`src/rtl/cpu_multicycle_ctrl.sv`:
```
`default_nettype none
// +--------------------------------------------------------------------------+
// | Module   : cpu_multicycle_ctrl                                           |
// | Purpose  : Multicycle control FSM for the ARMv4-subset core. Sequences    |
// |            a shared instruction/data memory through a req/ready          |
// |            handshake, evaluates condition codes against held NZCV flags  |
// |            and traps a stalled memory access into a sticky FAULT state.  |
// | Ports    : clk, rst (sync, active-high)                                  |
// |            Instr[31:0]   current IR contents                             |
// |            ALUFlags[3:0] {N,Z,C,V} from the ALU this cycle               |
// |            MemReady      memory completes the access this cycle          |
// |            MemReq/MemWrite/AdrSrc/IRWrite/PCWrite/RegWrite  strobes      |
// |            ALUSrcA, ALUSrcB, ResultSrc, ImmSrc, RegSrc, ALUControl muxes |
// |            Fault         sticky timeout / undefined-Op indication        |
// | Options  : `define CPU_MC_PERF_EN adds CycleCount[31:0], RetireCount[31:0]|
// | Revision : 1.0  initial release                                          |
// +--------------------------------------------------------------------------+
module cpu_multicycle_ctrl #(
  parameter int WAIT_W      = 4,
  parameter int MEM_TIMEOUT = 15
) (
  input  logic        clk,
  input  logic        rst,
  input  logic [31:0] Instr,
  input  logic [3:0]  ALUFlags,
  input  logic        MemReady,
  output logic        MemReq,
  output logic        MemWrite,
  output logic        AdrSrc,
  output logic        IRWrite,
  output logic        PCWrite,
  output logic        RegWrite,
  output logic        ALUSrcA,
  output logic [1:0]  ALUSrcB,
  output logic [1:0]  ResultSrc,
  output logic [1:0]  ImmSrc,
  output logic [2:0]  RegSrc,
  output logic [3:0]  ALUControl,
  output logic        Fault
`ifdef CPU_MC_PERF_EN
  ,
  output logic [31:0] CycleCount,
  output logic [31:0] RetireCount
`endif
);

  typedef enum logic [3:0] {
    S_FETCH  = 4'd0,  S_DECODE = 4'd1,  S_MEMADR = 4'd2,  S_MEMRD  = 4'd3,
    S_MEMWB  = 4'd4,  S_MEMWR  = 4'd5,  S_EXECR  = 4'd6,  S_EXECI  = 4'd7,
    S_ALUWB  = 4'd8,  S_BRANCH = 4'd9,  S_FAULT  = 4'd10
  } state_t;

  localparam logic [WAIT_W-1:0] c_timeout = WAIT_W'(MEM_TIMEOUT);
  localparam logic [3:0] c_add = 4'b0000, c_sub = 4'b0001, c_and = 4'b0010,
                         c_orr = 4'b0011, c_eor = 4'b0100, c_mov = 4'b0101;

  state_t            r_state, w_next;
  logic [3:0]        r_flags;
  logic [WAIT_W-1:0] r_wait;
  logic              r_fault;

  // Instruction fields
  logic [1:0] w_op;
  logic [3:0] w_cmd, w_rd, w_cond;
  logic       w_i, w_s, w_u, w_l;
  assign w_cond = Instr[31:28];
  assign w_op   = Instr[27:26];
  assign w_i    = Instr[25];
  assign w_cmd  = Instr[24:21];
  assign w_u    = Instr[23];
  assign w_s    = Instr[20];
  assign w_l    = Instr[20];
  assign w_rd   = Instr[15:12];

  // Register numbers and immediates are consumed by the datapath only
  logic w_unused_ok;
  assign w_unused_ok = ^{Instr[19:16], Instr[11:0]};

  logic w_is_cmp, w_pcs, w_addsub;
  assign w_is_cmp = (w_cmd == 4'b1010);
  assign w_pcs    = ((w_rd == 4'hF) && !w_is_cmp) || (w_op == 2'b10);
  assign w_addsub = (w_cmd == 4'b0100) || (w_cmd == 4'b0010) || w_is_cmp;

  logic [3:0] w_dp_alu;
  always_comb begin
    w_dp_alu = c_add;
    case (w_cmd)
      4'b0100:          w_dp_alu = c_add;
      4'b0010, 4'b1010: w_dp_alu = c_sub;
      4'b0000:          w_dp_alu = c_and;
      4'b1100:          w_dp_alu = c_orr;
      4'b0001:          w_dp_alu = c_eor;
      4'b1101:          w_dp_alu = c_mov;
      default:          w_dp_alu = c_add;
    endcase
  end

  // Condition check against the held flags {N,Z,C,V}
  logic w_n, w_z, w_c, w_v, w_condex;
  assign {w_n, w_z, w_c, w_v} = r_flags;
  always_comb begin
    w_condex = 1'b0;
    case (w_cond)
      4'h0: w_condex = w_z;
      4'h1: w_condex = !w_z;
      4'h2: w_condex = w_c;
      4'h3: w_condex = !w_c;
      4'h4: w_condex = w_n;
      4'h5: w_condex = !w_n;
      4'h6: w_condex = w_v;
      4'h7: w_condex = !w_v;
      4'h8: w_condex = w_c && !w_z;
      4'h9: w_condex = !w_c || w_z;
      4'hA: w_condex = (w_n == w_v);
      4'hB: w_condex = (w_n != w_v);
      4'hC: w_condex = !w_z && (w_n == w_v);
      4'hD: w_condex = w_z || (w_n != w_v);
      4'hE: w_condex = 1'b1;
      default: w_condex = 1'b0;
    endcase
  end

  // Memory watchdog: the final permitted wait cycle with no ready traps
  logic w_memreq, w_timeout;
  assign w_memreq  = (r_state == S_FETCH) || (r_state == S_MEMRD) || (r_state == S_MEMWR);
  assign w_timeout = (MEM_TIMEOUT != 0) && w_memreq && !MemReady && (r_wait == c_timeout);

  always_comb begin
    w_next = r_state;
    case (r_state)
      S_FETCH:  w_next = w_timeout ? S_FAULT : (MemReady ? S_DECODE : S_FETCH);
      S_DECODE: begin
        case (w_op)
          2'b00:   w_next = w_i ? S_EXECI : S_EXECR;
          2'b01:   w_next = S_MEMADR;
          2'b10:   w_next = S_BRANCH;
          default: w_next = S_FAULT;
        endcase
      end
      S_MEMADR: w_next = w_l ? S_MEMRD : S_MEMWR;
      S_MEMRD:  w_next = w_timeout ? S_FAULT : (MemReady ? S_MEMWB : S_MEMRD);
      S_MEMWB:  w_next = S_FETCH;
      S_MEMWR:  w_next = w_timeout ? S_FAULT : (MemReady ? S_FETCH : S_MEMWR);
      S_EXECR:  w_next = S_ALUWB;
      S_EXECI:  w_next = S_ALUWB;
      S_ALUWB:  w_next = S_FETCH;
      S_BRANCH: w_next = S_FETCH;
      S_FAULT:  w_next = S_FAULT;
      default:  w_next = S_FAULT;
    endcase
  end

  always_ff @(posedge clk) begin
    if (rst) begin
      r_state <= S_FETCH;
      r_flags <= 4'b0000;
      r_wait  <= '0;
      r_fault <= 1'b0;
    end else begin
      r_state <= w_next;
      if (w_next == S_FAULT)
        r_fault <= 1'b1;
      if (w_next != r_state)
        r_wait <= '0;
      else if (w_memreq && !MemReady && (r_wait != '1))
        r_wait <= r_wait + WAIT_W'(1);
      // N,Z follow every flag-setting op; C,V only arithmetic ones
      if (((r_state == S_EXECR) || (r_state == S_EXECI)) && w_s && w_condex) begin
        r_flags[3:2] <= ALUFlags[3:2];
        if (w_addsub)
          r_flags[1:0] <= ALUFlags[1:0];
      end
    end
  end

`ifdef CPU_MC_PERF_EN
  always_ff @(posedge clk) begin
    if (rst) begin
      CycleCount  <= 32'd0;
      RetireCount <= 32'd0;
    end else begin
      if (r_state != S_FAULT)
        CycleCount <= CycleCount + 32'd1;
      if ((w_next == S_FETCH) && (r_state != S_FETCH))
        RetireCount <= RetireCount + 32'd1;
    end
  end
`endif

  always_comb begin
    MemReq     = 1'b0;
    MemWrite   = 1'b0;
    AdrSrc     = 1'b0;
    IRWrite    = 1'b0;
    PCWrite    = 1'b0;
    RegWrite   = 1'b0;
    ALUSrcA    = 1'b0;
    ALUSrcB    = 2'b00;
    ResultSrc  = 2'b00;
    ImmSrc     = 2'b00;
    RegSrc     = 3'b000;
    ALUControl = c_add;
    Fault      = r_fault;
    // Register/immediate selects follow the IR once it holds the new
    // instruction; during FETCH the IR is stale so they stay at 0.
    // RegSrc[2] is reserved and always 0.
    if ((r_state != S_FETCH) && (r_state != S_FAULT)) begin
      ImmSrc = (w_op == 2'b11) ? 2'b00 : w_op;
      RegSrc = {1'b0, (w_op == 2'b01) && !w_l, (w_op == 2'b10)};
    end
    case (r_state)
      S_FETCH: begin
        MemReq    = 1'b1;
        IRWrite   = MemReady;
        PCWrite   = MemReady;
        ALUSrcA   = 1'b1;
        ALUSrcB   = 2'b10;
        ResultSrc = 2'b10;
      end
      S_DECODE: begin
        ALUSrcA   = 1'b1;
        ALUSrcB   = 2'b10;
        ResultSrc = 2'b10;
      end
      S_MEMADR: begin
        ALUSrcB    = 2'b01;
        ALUControl = w_u ? c_add : c_sub;
      end
      S_MEMRD: begin
        MemReq = 1'b1;
        AdrSrc = 1'b1;
      end
      S_MEMWB: begin
        ResultSrc = 2'b01;
        RegWrite  = w_condex;
      end
      S_MEMWR: begin
        MemReq   = 1'b1;
        AdrSrc   = 1'b1;
        MemWrite = w_condex;
      end
      S_EXECR: ALUControl = w_dp_alu;
      S_EXECI: begin
        ALUSrcB    = 2'b01;
        ALUControl = w_dp_alu;
      end
      S_ALUWB: begin
        RegWrite = w_condex && !w_is_cmp;
        PCWrite  = w_condex && w_pcs;
      end
      S_BRANCH: begin
        ALUSrcB   = 2'b01;
        ResultSrc = 2'b10;
        PCWrite   = w_condex;
      end
      default: ;
    endcase
    if (rst) begin
      MemReq     = 1'b0;
      MemWrite   = 1'b0;
      AdrSrc     = 1'b0;
      IRWrite    = 1'b0;
      PCWrite    = 1'b0;
      RegWrite   = 1'b0;
      ALUSrcA    = 1'b0;
      ALUSrcB    = 2'b00;
      ResultSrc  = 2'b00;
      ImmSrc     = 2'b00;
      RegSrc     = 3'b000;
      ALUControl = 4'b0000;
      Fault      = 1'b0;
    end
  end

endmodule
`default_nettype wire

```
`config.mk`:
```
export PLATFORM = asap7
export DESIGN_NAME = cpu_multicycle_ctrl
export DESIGN_NICKNAME = d
export VERILOG_FILES = /design/src/rtl/cpu_multicycle_ctrl.sv
export SDC_FILE = /design/constraint.sdc
export NUM_CORES = 1
export LEC_CHECK = 0
export BUFFER_PORTS_ARGS = -buffer_cell BUFx2_ASAP7_75t_R
export CAP_MARGIN = 25
export CORE_ASPECT_RATIO = 1.5
export CORE_MARGIN = 1.2
export CORE_UTILIZATION = 32
export CORNER = BC
export CTS_CLUSTER_DIAMETER = 25
export DETAILED_ROUTE_END_ITERATION = 8
export GPL_TIMING_DRIVEN = 0
export SKIP_LAST_GASP = 1
export SLEW_MARGIN = 20
export SYNTH_ARGS = -nofsm -noshare
export SYNTH_HDL_FRONTEND = slang
export SYNTH_SLANG_ARGS = --single-unit
```
`constraint.sdc`:
```
# times in ps, capacitances in fF
create_clock -name clk -period 530 [get_ports clk]
set_input_delay 53 -clock clk [delete_from_list [all_inputs] [get_ports clk]]
set_output_delay 53 -clock clk [all_outputs]
set_load 2 [all_outputs]
```
`asap7_excerpts/config.mk`:
```
# From asap7/config.mk (excerpt)
# The design's config.mk overrides what is set with ?=.
export DONT_USE_CELLS          = *x1p*_ASAP7* *xp*_ASAP7*
export DONT_USE_CELLS          += SDF* ICG*
export MIN_ROUTING_LAYER       ?= M2
export MIN_CLK_ROUTING_LAYER   ?= M4
export MAX_ROUTING_LAYER       ?= M7
```
`asap7_excerpts/tech.lef`:
```
# From asap7/lef/asap7_tech_1x_201209.lef (excerpt)
LAYER M1
  TYPE ROUTING ;
  DIRECTION VERTICAL ;
  PITCH 0.036 ;
  WIDTH 0.018 ;
END M1
LAYER M2
  TYPE ROUTING ;
  DIRECTION HORIZONTAL ;
  WIDTH 0.018 ;
  PITCH 0.045 0.036 ;
END M2
LAYER M3
  TYPE ROUTING ;
  DIRECTION VERTICAL ;
  PITCH 0.036 ;
  WIDTH 0.018 ;
END M3
LAYER M4
  TYPE ROUTING ;
  DIRECTION HORIZONTAL ;
  PITCH 0.048 ;
  WIDTH 0.024 ;
END M4
LAYER M5
  TYPE ROUTING ;
  DIRECTION VERTICAL ;
  PITCH 0.048 ;
  WIDTH 0.024 ;
END M5
LAYER M6
  TYPE ROUTING ;
  DIRECTION HORIZONTAL ;
  PITCH 0.064 ;
  WIDTH 0.032 ;
END M6
LAYER M7
  TYPE ROUTING ;
  DIRECTION VERTICAL ;
  PITCH 0.064 ;
  WIDTH 0.032 ;
  TYPE ROUTING ;
  DIRECTION VERTICAL ;
END M7
# From asap7/lef/asap7sc7p5t_28_R_1x_220121a.lef (excerpt)
SITE asap7sc7p5t
  CLASS CORE ;
  SIZE 0.054 BY 0.270 ;
END asap7sc7p5t
```
`asap7_excerpts/setRC.tcl`:
```
# From asap7/setRC.tcl (excerpt)
# kohm/um and fF/um, for estimates until the routed wires are extracted.
set_layer_rc -layer M2 -resistance 4.62311E-02 -capacitance 1.84542E-01
set_layer_rc -layer M3 -resistance 3.63251E-02 -capacitance 1.53955E-01
set_layer_rc -layer M4 -resistance 2.03083E-02 -capacitance 1.89434E-01
set_layer_rc -layer M5 -resistance 1.93005E-02 -capacitance 1.71593E-01
set_layer_rc -layer M6 -resistance 1.18619E-02 -capacitance 1.76146E-01
set_layer_rc -layer M7 -resistance 1.25311E-02 -capacitance 1.47030E-01
set_wire_rc -signal -resistance 3.23151E-02 -capacitance 1.73323E-01
set_wire_rc -clock -resistance 5.13971E-02 -capacitance 1.44549E-01
```
`asap7_excerpts/cells.lib`:
```
/* Excerpt of the cell library that the flow read, with its values unchanged. Cells: for some kinds
   of gate, the type with the most total area after synthesis of run 1. It also covers part of the
   worst setup path after synthesis of run 1. Delay tables are given for some arcs of that path.
   Further tables are examples, with their first few index points only. All files have the units and
   conditions of the first. Everything else is left out. */
/* asap7/lib/NLDM/asap7sc7p5t_AO_RVT_FF_nldm_211120.lib.gz */
library (asap7sc7p5t_AO_RVT_FF_nldm_211120) {
  delay_model : table_lookup;
  capacitive_load_unit (1,ff);
  leakage_power_unit : "1pW";
  time_unit : "1ps";
  voltage_unit : "1V";
  nom_temperature : 0;
  nom_voltage : 0.77;
  operating_conditions (PVT_0P77V_0C) {
    process : 1;
    temperature : 0;
    voltage : 0.77;
  }
  cell (AO21x1_ASAP7_75t_R) {
    area : 0.08748;
    leakage_power () {
      value : 82.0151;
    }
    pin (Y) {
      direction : output;
      function : "(A1 * A2) + (B)";
    }
    pin (A1) {
      direction : input;
      capacitance : 0.620008;
    }
    pin (A2) {
      direction : input;
      capacitance : 0.634173;
    }
    pin (B) {
      direction : input;
      capacitance : 0.634463;
    }
  }
}
/* asap7/lib/NLDM/asap7sc7p5t_INVBUF_RVT_FF_nldm_220122.lib.gz */
library (asap7sc7p5t_INVBUF_RVT_FF_nldm_211120) {
  lu_table_template (delay_template_7x7_x1) {
    variable_1 : input_net_transition;
    variable_2 : total_output_net_capacitance;
  }
  cell (BUFx2_ASAP7_75t_R) {
    area : 0.0729;
    pin (Y) {
      direction : output;
      function : "A";
      timing () {
        related_pin : "A";
        timing_sense : positive_unate;
        timing_type : combinational;
        cell_fall (delay_template_7x7_x1) {
          index_1 ("5, 10, 20, 40, 80, 160, 320");
          index_2 ("1.44, 2.88, 5.76, 11.52, 23.04, 46.08, 92.16");
          values ( \
            "13.3951, 15.6055, 19.421, 26.363, 39.8217, 66.6058, 120.096", \
            "15.033, 17.2451, 21.0313, 27.9712, 41.4448, 68.2199, 121.71", \
            "18.1586, 20.3794, 24.1683, 31.066, 44.5322, 71.325, 124.821", \
            "22.9131, 25.2633, 29.1814, 36.1697, 49.6531, 76.4239, 129.922", \
            "29.5341, 32.0679, 36.0939, 43.2757, 56.7233, 83.4518, 136.725", \
            "38.7051, 41.5085, 45.8997, 53.2235, 66.7106, 93.3994, 146.873", \
            "51.8613, 55.0698, 59.9474, 67.7138, 81.4166, 108.192, 161.789" \
          );
        }
      }
    }
    pin (A) {
      direction : input;
      capacitance : 0.577042;
    }
  }
}
/* asap7/lib/NLDM/asap7sc7p5t_SIMPLE_RVT_FF_nldm_211120.lib.gz */
library (asap7sc7p5t_SIMPLE_RVT_FF_nldm_250407) {
  lu_table_template (delay_template_7x7) {
    variable_1 : input_net_transition;
    variable_2 : total_output_net_capacitance;
  }
  cell (AND2x2_ASAP7_75t_R) {
    area : 0.08748;
    cell_leakage_power : 91.3895;
    leakage_power () {
      value : 91.3895;
    }
    pin (Y) {
      direction : output;
      function : "(A * B)";
    }
    pin (A) {
      direction : input;
      capacitance : 0.565527;
    }
    pin (B) {
      direction : input;
      capacitance : 0.577011;
    }
  }
  cell (NAND2x1_ASAP7_75t_R) {
    area : 0.08748;
    cell_leakage_power : 73.0228;
    leakage_power () {
      value : 73.0228;
    }
    pin (Y) {
      direction : output;
      function : "(!A) + (!B)";
    }
    pin (A) {
      direction : input;
      capacitance : 1.07898;
    }
    pin (B) {
      direction : input;
      capacitance : 1.08055;
    }
  }
  cell (NOR2x1_ASAP7_75t_R) {
    area : 0.08748;
    cell_leakage_power : 45.8729;
    leakage_power () {
      value : 45.8729;
    }
    pin (Y) {
      direction : output;
      function : "(!A * !B)";
    }
    pin (A) {
      direction : input;
      capacitance : 1.08944;
    }
    pin (B) {
      direction : input;
      capacitance : 1.10419;
    }
  }
  cell (OR3x1_ASAP7_75t_R) {
    area : 0.08748;
    pin (Y) {
      direction : output;
      function : "(A) + (B) + (C)";
      timing () {
        related_pin : "B";
        timing_sense : positive_unate;
        timing_type : combinational;
        cell_fall (delay_template_7x7) {
          index_1 ("5, 10, 20, 40, 80, 160, 320");
          index_2 ("0.72, 1.44, 2.88, 5.76, 11.52, 23.04, 46.08");
          values ( \
            "19.2169, 21.7814, 26.0397, 33.4254, 47.1044, 73.8192, 127.044", \
            "20.2748, 22.8326, 27.0857, 34.4821, 48.1633, 74.8882, 128.115", \
            "22.4748, 25.0305, 29.2927, 36.6892, 50.3726, 77.0935, 130.352", \
            "25.9875, 28.6273, 33.0291, 40.5594, 54.3197, 81.0686, 134.302", \
            "31.447, 34.216, 38.7115, 46.3394, 60.2711, 87.1582, 140.417", \
            "40.3625, 43.3191, 47.9924, 55.8124, 69.782, 96.7108, 150.181", \
            "54.7927, 58.0733, 63.2417, 71.4313, 85.6963, 112.686, 165.906" \
          );
        }
      }
    }
    pin (A) {
      direction : input;
      capacitance : 0.653695;
    }
    pin (B) {
      direction : input;
      capacitance : 0.613187;
    }
    pin (C) {
      direction : input;
      capacitance : 0.646268;
    }
  }
}
/* asap7/lib/NLDM/asap7sc7p5t_SEQ_RVT_FF_nldm_220123.lib */
library (asap7sc7p5t_SEQ_RVT_FF_nldm_220123) {
  power_lut_template (passive_power_template_7x1) {
    variable_1 : input_transition_time;
  }
  cell (DFFHQNx1_ASAP7_75t_R) {
    area : 0.2916;
    leakage_power () {
      value : 150.698;
    }
    pin (QN) {
      direction : output;
      function : "IQN";
    }
    pin (CLK) {
      direction : input;
      capacitance : 0.52201;
      internal_power () {
        when : "(!D * !QN)";
        fall_power (passive_power_template_7x1) {
          index_1 ("5, 10, 20");
          values ( \
            "0.729938, 0.724046, 0.718802" \
          );
        }
      }
    }
    pin (D) {
      direction : input;
      capacitance : 0.62135;
    }
    ff (IQN,IQNN) {
      clocked_on : "CLK";
      next_state : "!D";
    }
  }
}
```
# ---- Cells and area after synthesis of run 1, for the excerpt's cell types
# lib_cell count total_area_um2
set synth_cell_usage {}
lappend synth_cell_usage {DFFHQNx1 13 3.791}
lappend synth_cell_usage {NOR2x1 15 1.312}
lappend synth_cell_usage {NAND2x1 14 1.225}
lappend synth_cell_usage {AND2x2 13 1.137}
lappend synth_cell_usage {AO21x1 13 1.137}
lappend synth_cell_usage {BUFx2 12 0.875}
lappend synth_cell_usage {OR3x1 10 0.875}
lappend synth_cell_usage {{types not in the excerpt (27)} 105 11.168}
lappend synth_cell_usage {total 195 21.520}

# ---- Worst setup path after synthesis of run 1, arc by arc
# Ideal clock, no wire load.
dict set report synth_launch {
  path_type {input port to output port}
  port_arrival_ps 53.0
}
# lib_cell pins edges in_slew_ps fanout load_cap_fF cell_delay_ps
set synth_arcs {}
lappend synth_arcs {BUFx2 {A -> Y} {fall -> fall} 0.0 8 5.25 17.1}
lappend synth_arcs {OR3x1 {B -> Y} {fall -> fall} 16.0 1 1.01 22.6}
lappend synth_arcs {OA221x2 {A2 -> Y} {fall -> fall} 10.0 3 2.16 29.4}
lappend synth_arcs {AND2x2 {A -> Y} {fall -> fall} 11.9 6 5.85 23.3}
lappend synth_arcs {OAI21x1 {B -> Y} {fall -> rise} 17.7 3 1.87 9.6}
lappend synth_arcs {AND3x1 {B -> Y} {rise -> rise} 19.8 1 2.00 23.9}
dict set report synth_capture {
  arrival_time_ps 178.9
  required_ps 477.0
  slack_ps 298.1
}

==> qor.tcl, run 1 <==
set qor(postCtsHoldBufs) 0
set qor(power_frac_clock) 0.162
set qor(cell_type_with_the_largest_total_area_after_synthesis) {DFFHQNx1_ASAP7_75t_R}
set qor(yosys_register_bits) 13
set qor(tritoncts.num_buffers) 3
set qor(drive_above_1_share) 0.406
set qor(cts_max_level) 1
set qor(path_max_fanout) 6
set qor(postSynthAreaPerCell_um2) 0.110
set qor(yosys.cell_count.top_type) {INVx1_ASAP7_75t_R}
set qor(cts-root-to-sink-buffers) 2
set qor(hold_viol) 0
set qor(place.gp.congestion) 0.569
set qor(synthToLayoutAreaGrowth_pct) 24.5
set qor(fin_tns_setup_ps) 0
set qor(insertedDiodeCount) 0
set qor(postRouteAntennaNets) 0
set qor(worst_setup_path_start_kind) {register}
set qor(path_cells) {XOR2x2, OA21x2, OR4x1, AND3x1, OAI21x1, AND3x1, BUFx2}
set qor(placement_rows) 36
set qor(first_global_vias) 1810
set qor(port_buffers) 39
set qor(finalNetCount) 279
set qor(dr.first_iter.drc_count) 36
set qor(die_width_um) 9.10
set qor(setup.worst_path.end_class) {primary output}
set qor(tritoncts_num_sinks) 13
set qor(max_ir_drop_vdd_mv) 1.06
set qor(switching_power_w) 0.0000515
set qor(run_status) {finished clean}
set qor(fp.dieH_um) 12.4
set qor(final_cell_area_excluding_filler_cells_um2) 26.8
set qor(dr_total_vias) 1904
set qor(p_int_w) 0.0000840
set qor(globalRouteOverflowTotal) 0
set qor(routed_wl_um) 518
set qor(placed_area_um2) 26.5
set qor(crit_type) {reg -> out}
set qor(fmaxAchievable_mhz) 3570
set qor(critPathArrivalTime_ps) 227
set qor(proportion_of_total_power_due_to_net_switching) 0.380
set qor(ctsResizeCount) 0
set qor(worstSkewPairLatency_ps) 30
set qor(postLayoutCoreUtil) 0.415
set qor(timing.final.crit_period_ps) 280
set qor(critical_path_s_slowest_cell) {DFFHQNx1_ASAP7_75t_R}
set qor(synth_warnings) 1
set qor(worst_slew_margin_rel) 0.842
set qor(synth_cell_types) 34
set qor(syn_area_um2) 21.5
set qor(floorplan.die_area_um2) 113
set qor(design.core.area_um2) 64.6
set qor(root_buf_cell) {BUFx2_ASAP7_75t_R}
set qor(synth.area.top_cells) {DFFHQNx1_ASAP7_75t_R (18%), NOR2x1_ASAP7_75t_R (6.1%), NAND2x1_ASAP7_75t_R (5.7%)}
set qor(highest_cell_delay_on_the_worst_timing_path_ps) 46
set qor(power_per_standard_cell_area_nw_per_um2) 5060
set qor(ys_dominant_reg_cell) {DFFHQNx1_ASAP7_75t_R}
set qor(cts_tree) {done}
set qor(asyncSetResetFlopFracSynth) 0
set qor(worst_ep_required_time_ps) 477
set qor(cp_dominant_cell_by_count) {AND3x1_ASAP7_75t_R}
set qor(finalMaxSlewViolations) 0
set qor(dp_hpwl_um) 431
set qor(share_comb_of_total_power) 0.532
set qor(total_leakage_power_nw) 16.6
set qor(rsz0062_at_grt) {false}
set qor(worst_slew_pin_slew_ps) 50.7
set qor(grt_first_pass_wirelength_um) 827
set qor(maximum_number_of_pins_on_one_net_before_global_route_repair) 11
set qor(grt_util_all_layers) 0.0570
set qor(drc_violations) 0
set qor(synth_commonest_cells) {INVx1_ASAP7_75t_R (21), NOR2x1_ASAP7_75t_R (15), NAND2x1_ASAP7_75t_R (14)}
set qor(layout_worst_path_cycle_share) 0.529
set qor(fin_worst_skew_ps) 1.91
set qor(post_synth_inst_count) 195
set qor(synth_seq_area_share) 0.176
set qor(drt_first_pass_iters) 4
set qor(cts.repair_timing.setup_buffer_count) 0
set qor(seq_power_share) 0.306
set qor(ios) 60
set qor(maxCapViolCount) 0
set qor(route.detailed.wl_per_inst_um) 1.67
set qor(start_util) 0.333
set qor(synth_top_area_share) 0.176
set qor(reg_clk_slew_reported_paths_ps) 18
set qor(avgViaCountPerCell) 6.12
set qor(min-delay-path-class) {in -> reg}
set qor(endpoints_failing_setup) 0
==> flip-flops by register name (all words and copies together), names as in the netlist <==
signal   count
r_fault      1
r_flags      4
r_state      4
r_wait       4
==> final timing paths <==
path / cells after the start / end / start / slack (ps)
min: 3 / r_flags[2]$_SDFFE_PP0P_ / ALUFlags[2] / 39
min reg2reg: 1 / r_wait[0]$_SDFFE_PP0P_ / r_wait[0]$_SDFFE_PP0P_ / 45
max reg2reg: 7 / r_wait[2]$_SDFFE_PP0P_ / r_state[2]$_SDFF_PP0_ / 307
max: 7 / MemWrite / r_flags[3]$_SDFFE_PP0P_ / 250
==> metrics by stage <==
step	hold slack [ps]	setup slack, ps	total power (W)	cells
after floorplan	42.8	298	0.000100	196
after global placement	44.3	267	0.000115	307
after detailed placement	44.5	267	0.000115	307
after CTS	38.7	249	0.000136	311
after global routing	38.2	242	0.000141	311
final	38.9	250	0.000136	311
==> final cells by class <==
cell class | instances | area [um^2]
Inverter | 21 | 0.919
Buffer | 16 | 1.28
Timing Repair Buffer | 39 | 2.84
Multi-Input combinational cell | 144 | 15.5
Tie cell | 2 | 0.0875
Sequential cell | 13 | 3.79
Clock buffer | 4 | 0.292
Fill cell | 376 | 37.8
Tap cell | 72 | 2.10
==> critical path, delay by kind of cell (launching register included) <==
kind / cells / cell delay [ps]
buffers and inverters: 1 / 16
xor gates and xnor gates: 1 / 25
AOI/OAI and AO/OA: 2 / 36
DFF: 1 / 46
and+or+nand+nor: 3 / 72
==> power groups by stage <==
| stage | sequential [W] | clock (W) | combinational [W] |
|---|---|---|---|
| floorplan | 0.0000427 | 0 | 0.0000578 |
| global placement | 0.0000428 | 0 | 0.0000723 |
| detailed placement | 0.0000428 | 0 | 0.0000722 |
| CTS | 0.0000414 | 0.0000224 | 0.0000724 |
| global route | 0.0000415 | 0.0000233 | 0.0000759 |
| finish | 0.0000415 | 0.0000219 | 0.0000722 |
==> metal layers <==
layer  GRT usage  routed length [um]  up-vias
M1             -                   -      774
M5        0.0147                  23        0
M4        0.0158                  39       25
M7             0                   0        -
M3         0.129                 275      112
M2         0.114                 179      993
M6             0                   0        0
==> kinds of logic after synthesis <==
group / synth area share
compound gates: 0.270
flops: 0.176
xor+xnor: 0.0603
other cells: 0.00203
simple gates: 0.389
buf+inv: 0.102
==> cells in the final DEF, fill, tap and decap left out, types with 2 or more instances in the layout <==
master,count
BUFx2_ASAP7_75t_R,55
INVx1_ASAP7_75t_R,21
NOR2x1_ASAP7_75t_R,15
NAND2x1_ASAP7_75t_R,14
AND2x2_ASAP7_75t_R,13
AO21x1_ASAP7_75t_R,13
AND3x1_ASAP7_75t_R,13
DFFHQNx1_ASAP7_75t_R,13
OR3x1_ASAP7_75t_R,10
AND4x1_ASAP7_75t_R,8
OA21x2_ASAP7_75t_R,6
AND5x1_ASAP7_75t_R,6
OR4x1_ASAP7_75t_R,6
OR2x2_ASAP7_75t_R,5
XOR2x2_ASAP7_75t_R,4
AOI211x1_ASAP7_75t_R,4
OAI21x1_ASAP7_75t_R,4
AOI21x1_ASAP7_75t_R,4
BUFx3_ASAP7_75t_R,3
XNOR2x2_ASAP7_75t_R,3
AOI221x1_ASAP7_75t_R,3
AOI22x1_ASAP7_75t_R,2
AO211x2_ASAP7_75t_R,2
TIELOx1_ASAP7_75t_R,2
No activity file was read; power rests on OpenSTA's default activity.
==> inputs of run 2 (changes only) <==
==> constraint.sdc (replaced) <==
# times in ps, capacitances in fF
create_clock -name clk -period 240 [get_ports clk]
set_input_delay 24 -clock clk [delete_from_list [all_inputs] [get_ports clk]]
set_output_delay 24 -clock clk [all_outputs]
set_load 2 [all_outputs]
==> run 2 against run 1 <==
Compared with the run above: core utilization is 1.3 points higher; power is 120% higher; die area stayed put; highest routed layer unchanged.
==> qor.tcl, run 2 (synthesis gave the netlist of run 1 again) <==
set qor(worstSkewPairLatency_ps) 30
set qor(tritoncts_num_sinks) 13
set qor(fin_worst_skew_ps) 1.89
set qor(routed_wl_um) 531
set qor(reg_clk_slew_reported_paths_ps) 18
set qor(largestRegisters) {r_flags (4), r_state (4), r_wait (4)}
set qor(launch_instance_of_the_worst_register_to_register_path) {r_state[2]$_SDFF_PP0_}
set qor(dr.first_iter.drc_count) 25
set qor(max_ir_drop_vdd_mv) 2.39
set qor(drive_above_1_share) 0.427
set qor(layout_common_cells) {BUFx2_ASAP7_75t_R (51), INVx1_ASAP7_75t_R (21), NOR2x1_ASAP7_75t_R (15)}
set qor(path_max_fanout) 6
set qor(run_status) {finished clean}
set qor(fillCellCount) 378
set qor(dp_hpwl_um) 431
set qor(drt_first_pass_iters) 4
set qor(design.core.area_um2) 64.6
set qor(critPathArrivalTime_ps) 213
set qor(place.gp.congestion) 0.569
set qor(setup.worst_path.end_class) {primary output}
set qor(postCtsHoldBufs) 0
set qor(power_per_standard_cell_area_nw_per_um2) 11000
set qor(die_width_um) 9.10
set qor(rsz0062_at_grt) {true}
set qor(final_common_cell) {BUFx2_ASAP7_75t_R}
set qor(finalNetCount) 286
set qor(route.layer.m2.wl_um) 182
set qor(fp.dieH_um) 12.4
set qor(first_global_vias) 1861
set qor(cts-root-to-sink-buffers) 2
set qor(insertedDiodeCount) 0
set qor(maxCapViolCount) 0
set qor(crit_type) {reg -> out}
set qor(multiInputGateArea_um2) 15.7
set qor(grt_util_all_layers) 0.0584
set qor(worst_ep_required_time_ps) 216
set qor(hold_ws_ps) 9.98
set qor(min-delay-path-class) {in -> reg}
set qor(globalRouteOverflowTotal) 0
set qor(finalMaxSlewViolations) 0
set qor(timing_startpoint_of_the_critical_path) {r_flags[0]$_SDFFE_PP0P_}
set qor(finish.cell_count_without_fillers) 318
set qor(avgViaCountPerCell) 6.09
set qor(layout_worst_path_cycle_share) 0.989
set qor(worst_slew_margin_rel) 0.841
set qor(placed_cells_incl_taps) 307
set qor(placement_rows) 36
set qor(worst_slew_pin_slew_ps) 50.9
set qor(route.detailed.wl_per_inst_um) 1.67
set qor(total_leakage_power_nw) 17.9
set qor(seq_area_um2) 3.79
set qor(fmaxAchievable_mhz) 4210
set qor(port_buffers) 39
set qor(worst_setup_path_start_kind) {register}
set qor(dr_total_vias) 1937
set qor(endpoints_failing_setup) 0
set qor(start_util) 0.333
set qor(synthToLayoutAreaGrowth_pct) 28.5
set qor(p_total_w) 0.000304
set qor(cts_max_level) 1
set qor(m3WireLength_um) 286
set qor(cts_tree) {done}
set qor(floorplan.die_area_um2) 113
set qor(m4WireLength_um) 39
set qor(min_from) {ALUFlags[2]}
set qor(grt_first_pass_wirelength_um) 847
set qor(timing.final.crit_period_ps) 237
set qor(tritoncts.num_buffers) 3
set qor(maximum_number_of_pins_on_one_net_before_global_route_repair) 11
set qor(root_buf_cell) {BUFx2_ASAP7_75t_R}
set qor(drc_violations) 0
set qor(postRouteAntennaNets) 0
set qor(hold_viol) 0
set qor(ios) 60
[run 2: cell types whose count changed in the layout (fill, tap and decap cells not counted), sizes merged]
cell,before,now
BUF,59,66
[run 2: where the power goes]
group          switching, W  internal (W)
logic             0.0000855     0.0000789
clock network     0.0000264     0.0000222
registers        0.00000318     0.0000884
total              0.000115      0.000189
[run 2: worst max-delay path, stage by stage (launching register included)]
cell and delay, ps:
DFFHQNx1_ASAP7_75t_R 43, AND2x2_ASAP7_75t_R 20, AO21x1_ASAP7_75t_R 24, OA221x2_ASAP7_75t_R 32, AND2x4_ASAP7_75t_R 20, OAI21x1_ASAP7_75t_R 9
AND3x1_ASAP7_75t_R 20, BUFx3_ASAP7_75t_R 14
[run 2: layout make-up]
type | instances | share of cell area
clock buffer | 4 | 0.0105
tie | 2 | 0.00316
buffer | 16 | 0.0475
tap | 72 | 0.0759
timing repair buffer | 46 | 0.126
sequential | 13 | 0.137
multi-input combinational | 144 | 0.566
inverter | 21 | 0.0332
[run 2: layer usage]
| layer | vias up | part of all wire | GRT usage |
|---|---|---|---|
| M7 | - | 0 | 0 |
| M6 | 0 | 0 | 0 |
| M5 | 0 | 0.043 | 0.0147 |
| M4 | 25 | 0.073 | 0.0158 |
| M3 | 113 | 0.54 | 0.133 |
| M2 | 1011 | 0.34 | 0.116 |
| M1 | 788 | - | - |
[run 2: repair_timing]
action | CTS | global route
gates resized for setup | 4 | 3
setup endpoints to repair | 3 | 3
gates cloned | 0 | 0
pin swaps | 4 | 4
setup buffers | 5 | 2
[run 2: path summary, 6_finish.rpt]
path | to | slack (ps) | cells past startpoint
setup / recovery | MemWrite | 3 | 7
hold reg to reg | r_wait[0]$_SDFFE_PP0P_ | 45 | 1
hold / removal | r_flags[2]$_SDFFE_PP0P_ | 10 | 3
setup reg to reg | r_wait[2]$_SDFFE_PP0P_ | 17 | 7
[run 2: per-stage QoR]
step           area, um^2  setup TNS (ps)   util  setup slack [ps]
5_1_grt              27.6           -2.64  0.428             -2.64
6_report             27.6               0  0.428              2.63
4_1_cts              27.4               0  0.425             0.773
3_5_place_dp         26.5               0  0.411              20.4
2_1_floorplan        21.6               0      -              35.8
3_3_place_gp         26.5               0  0.411              21.2
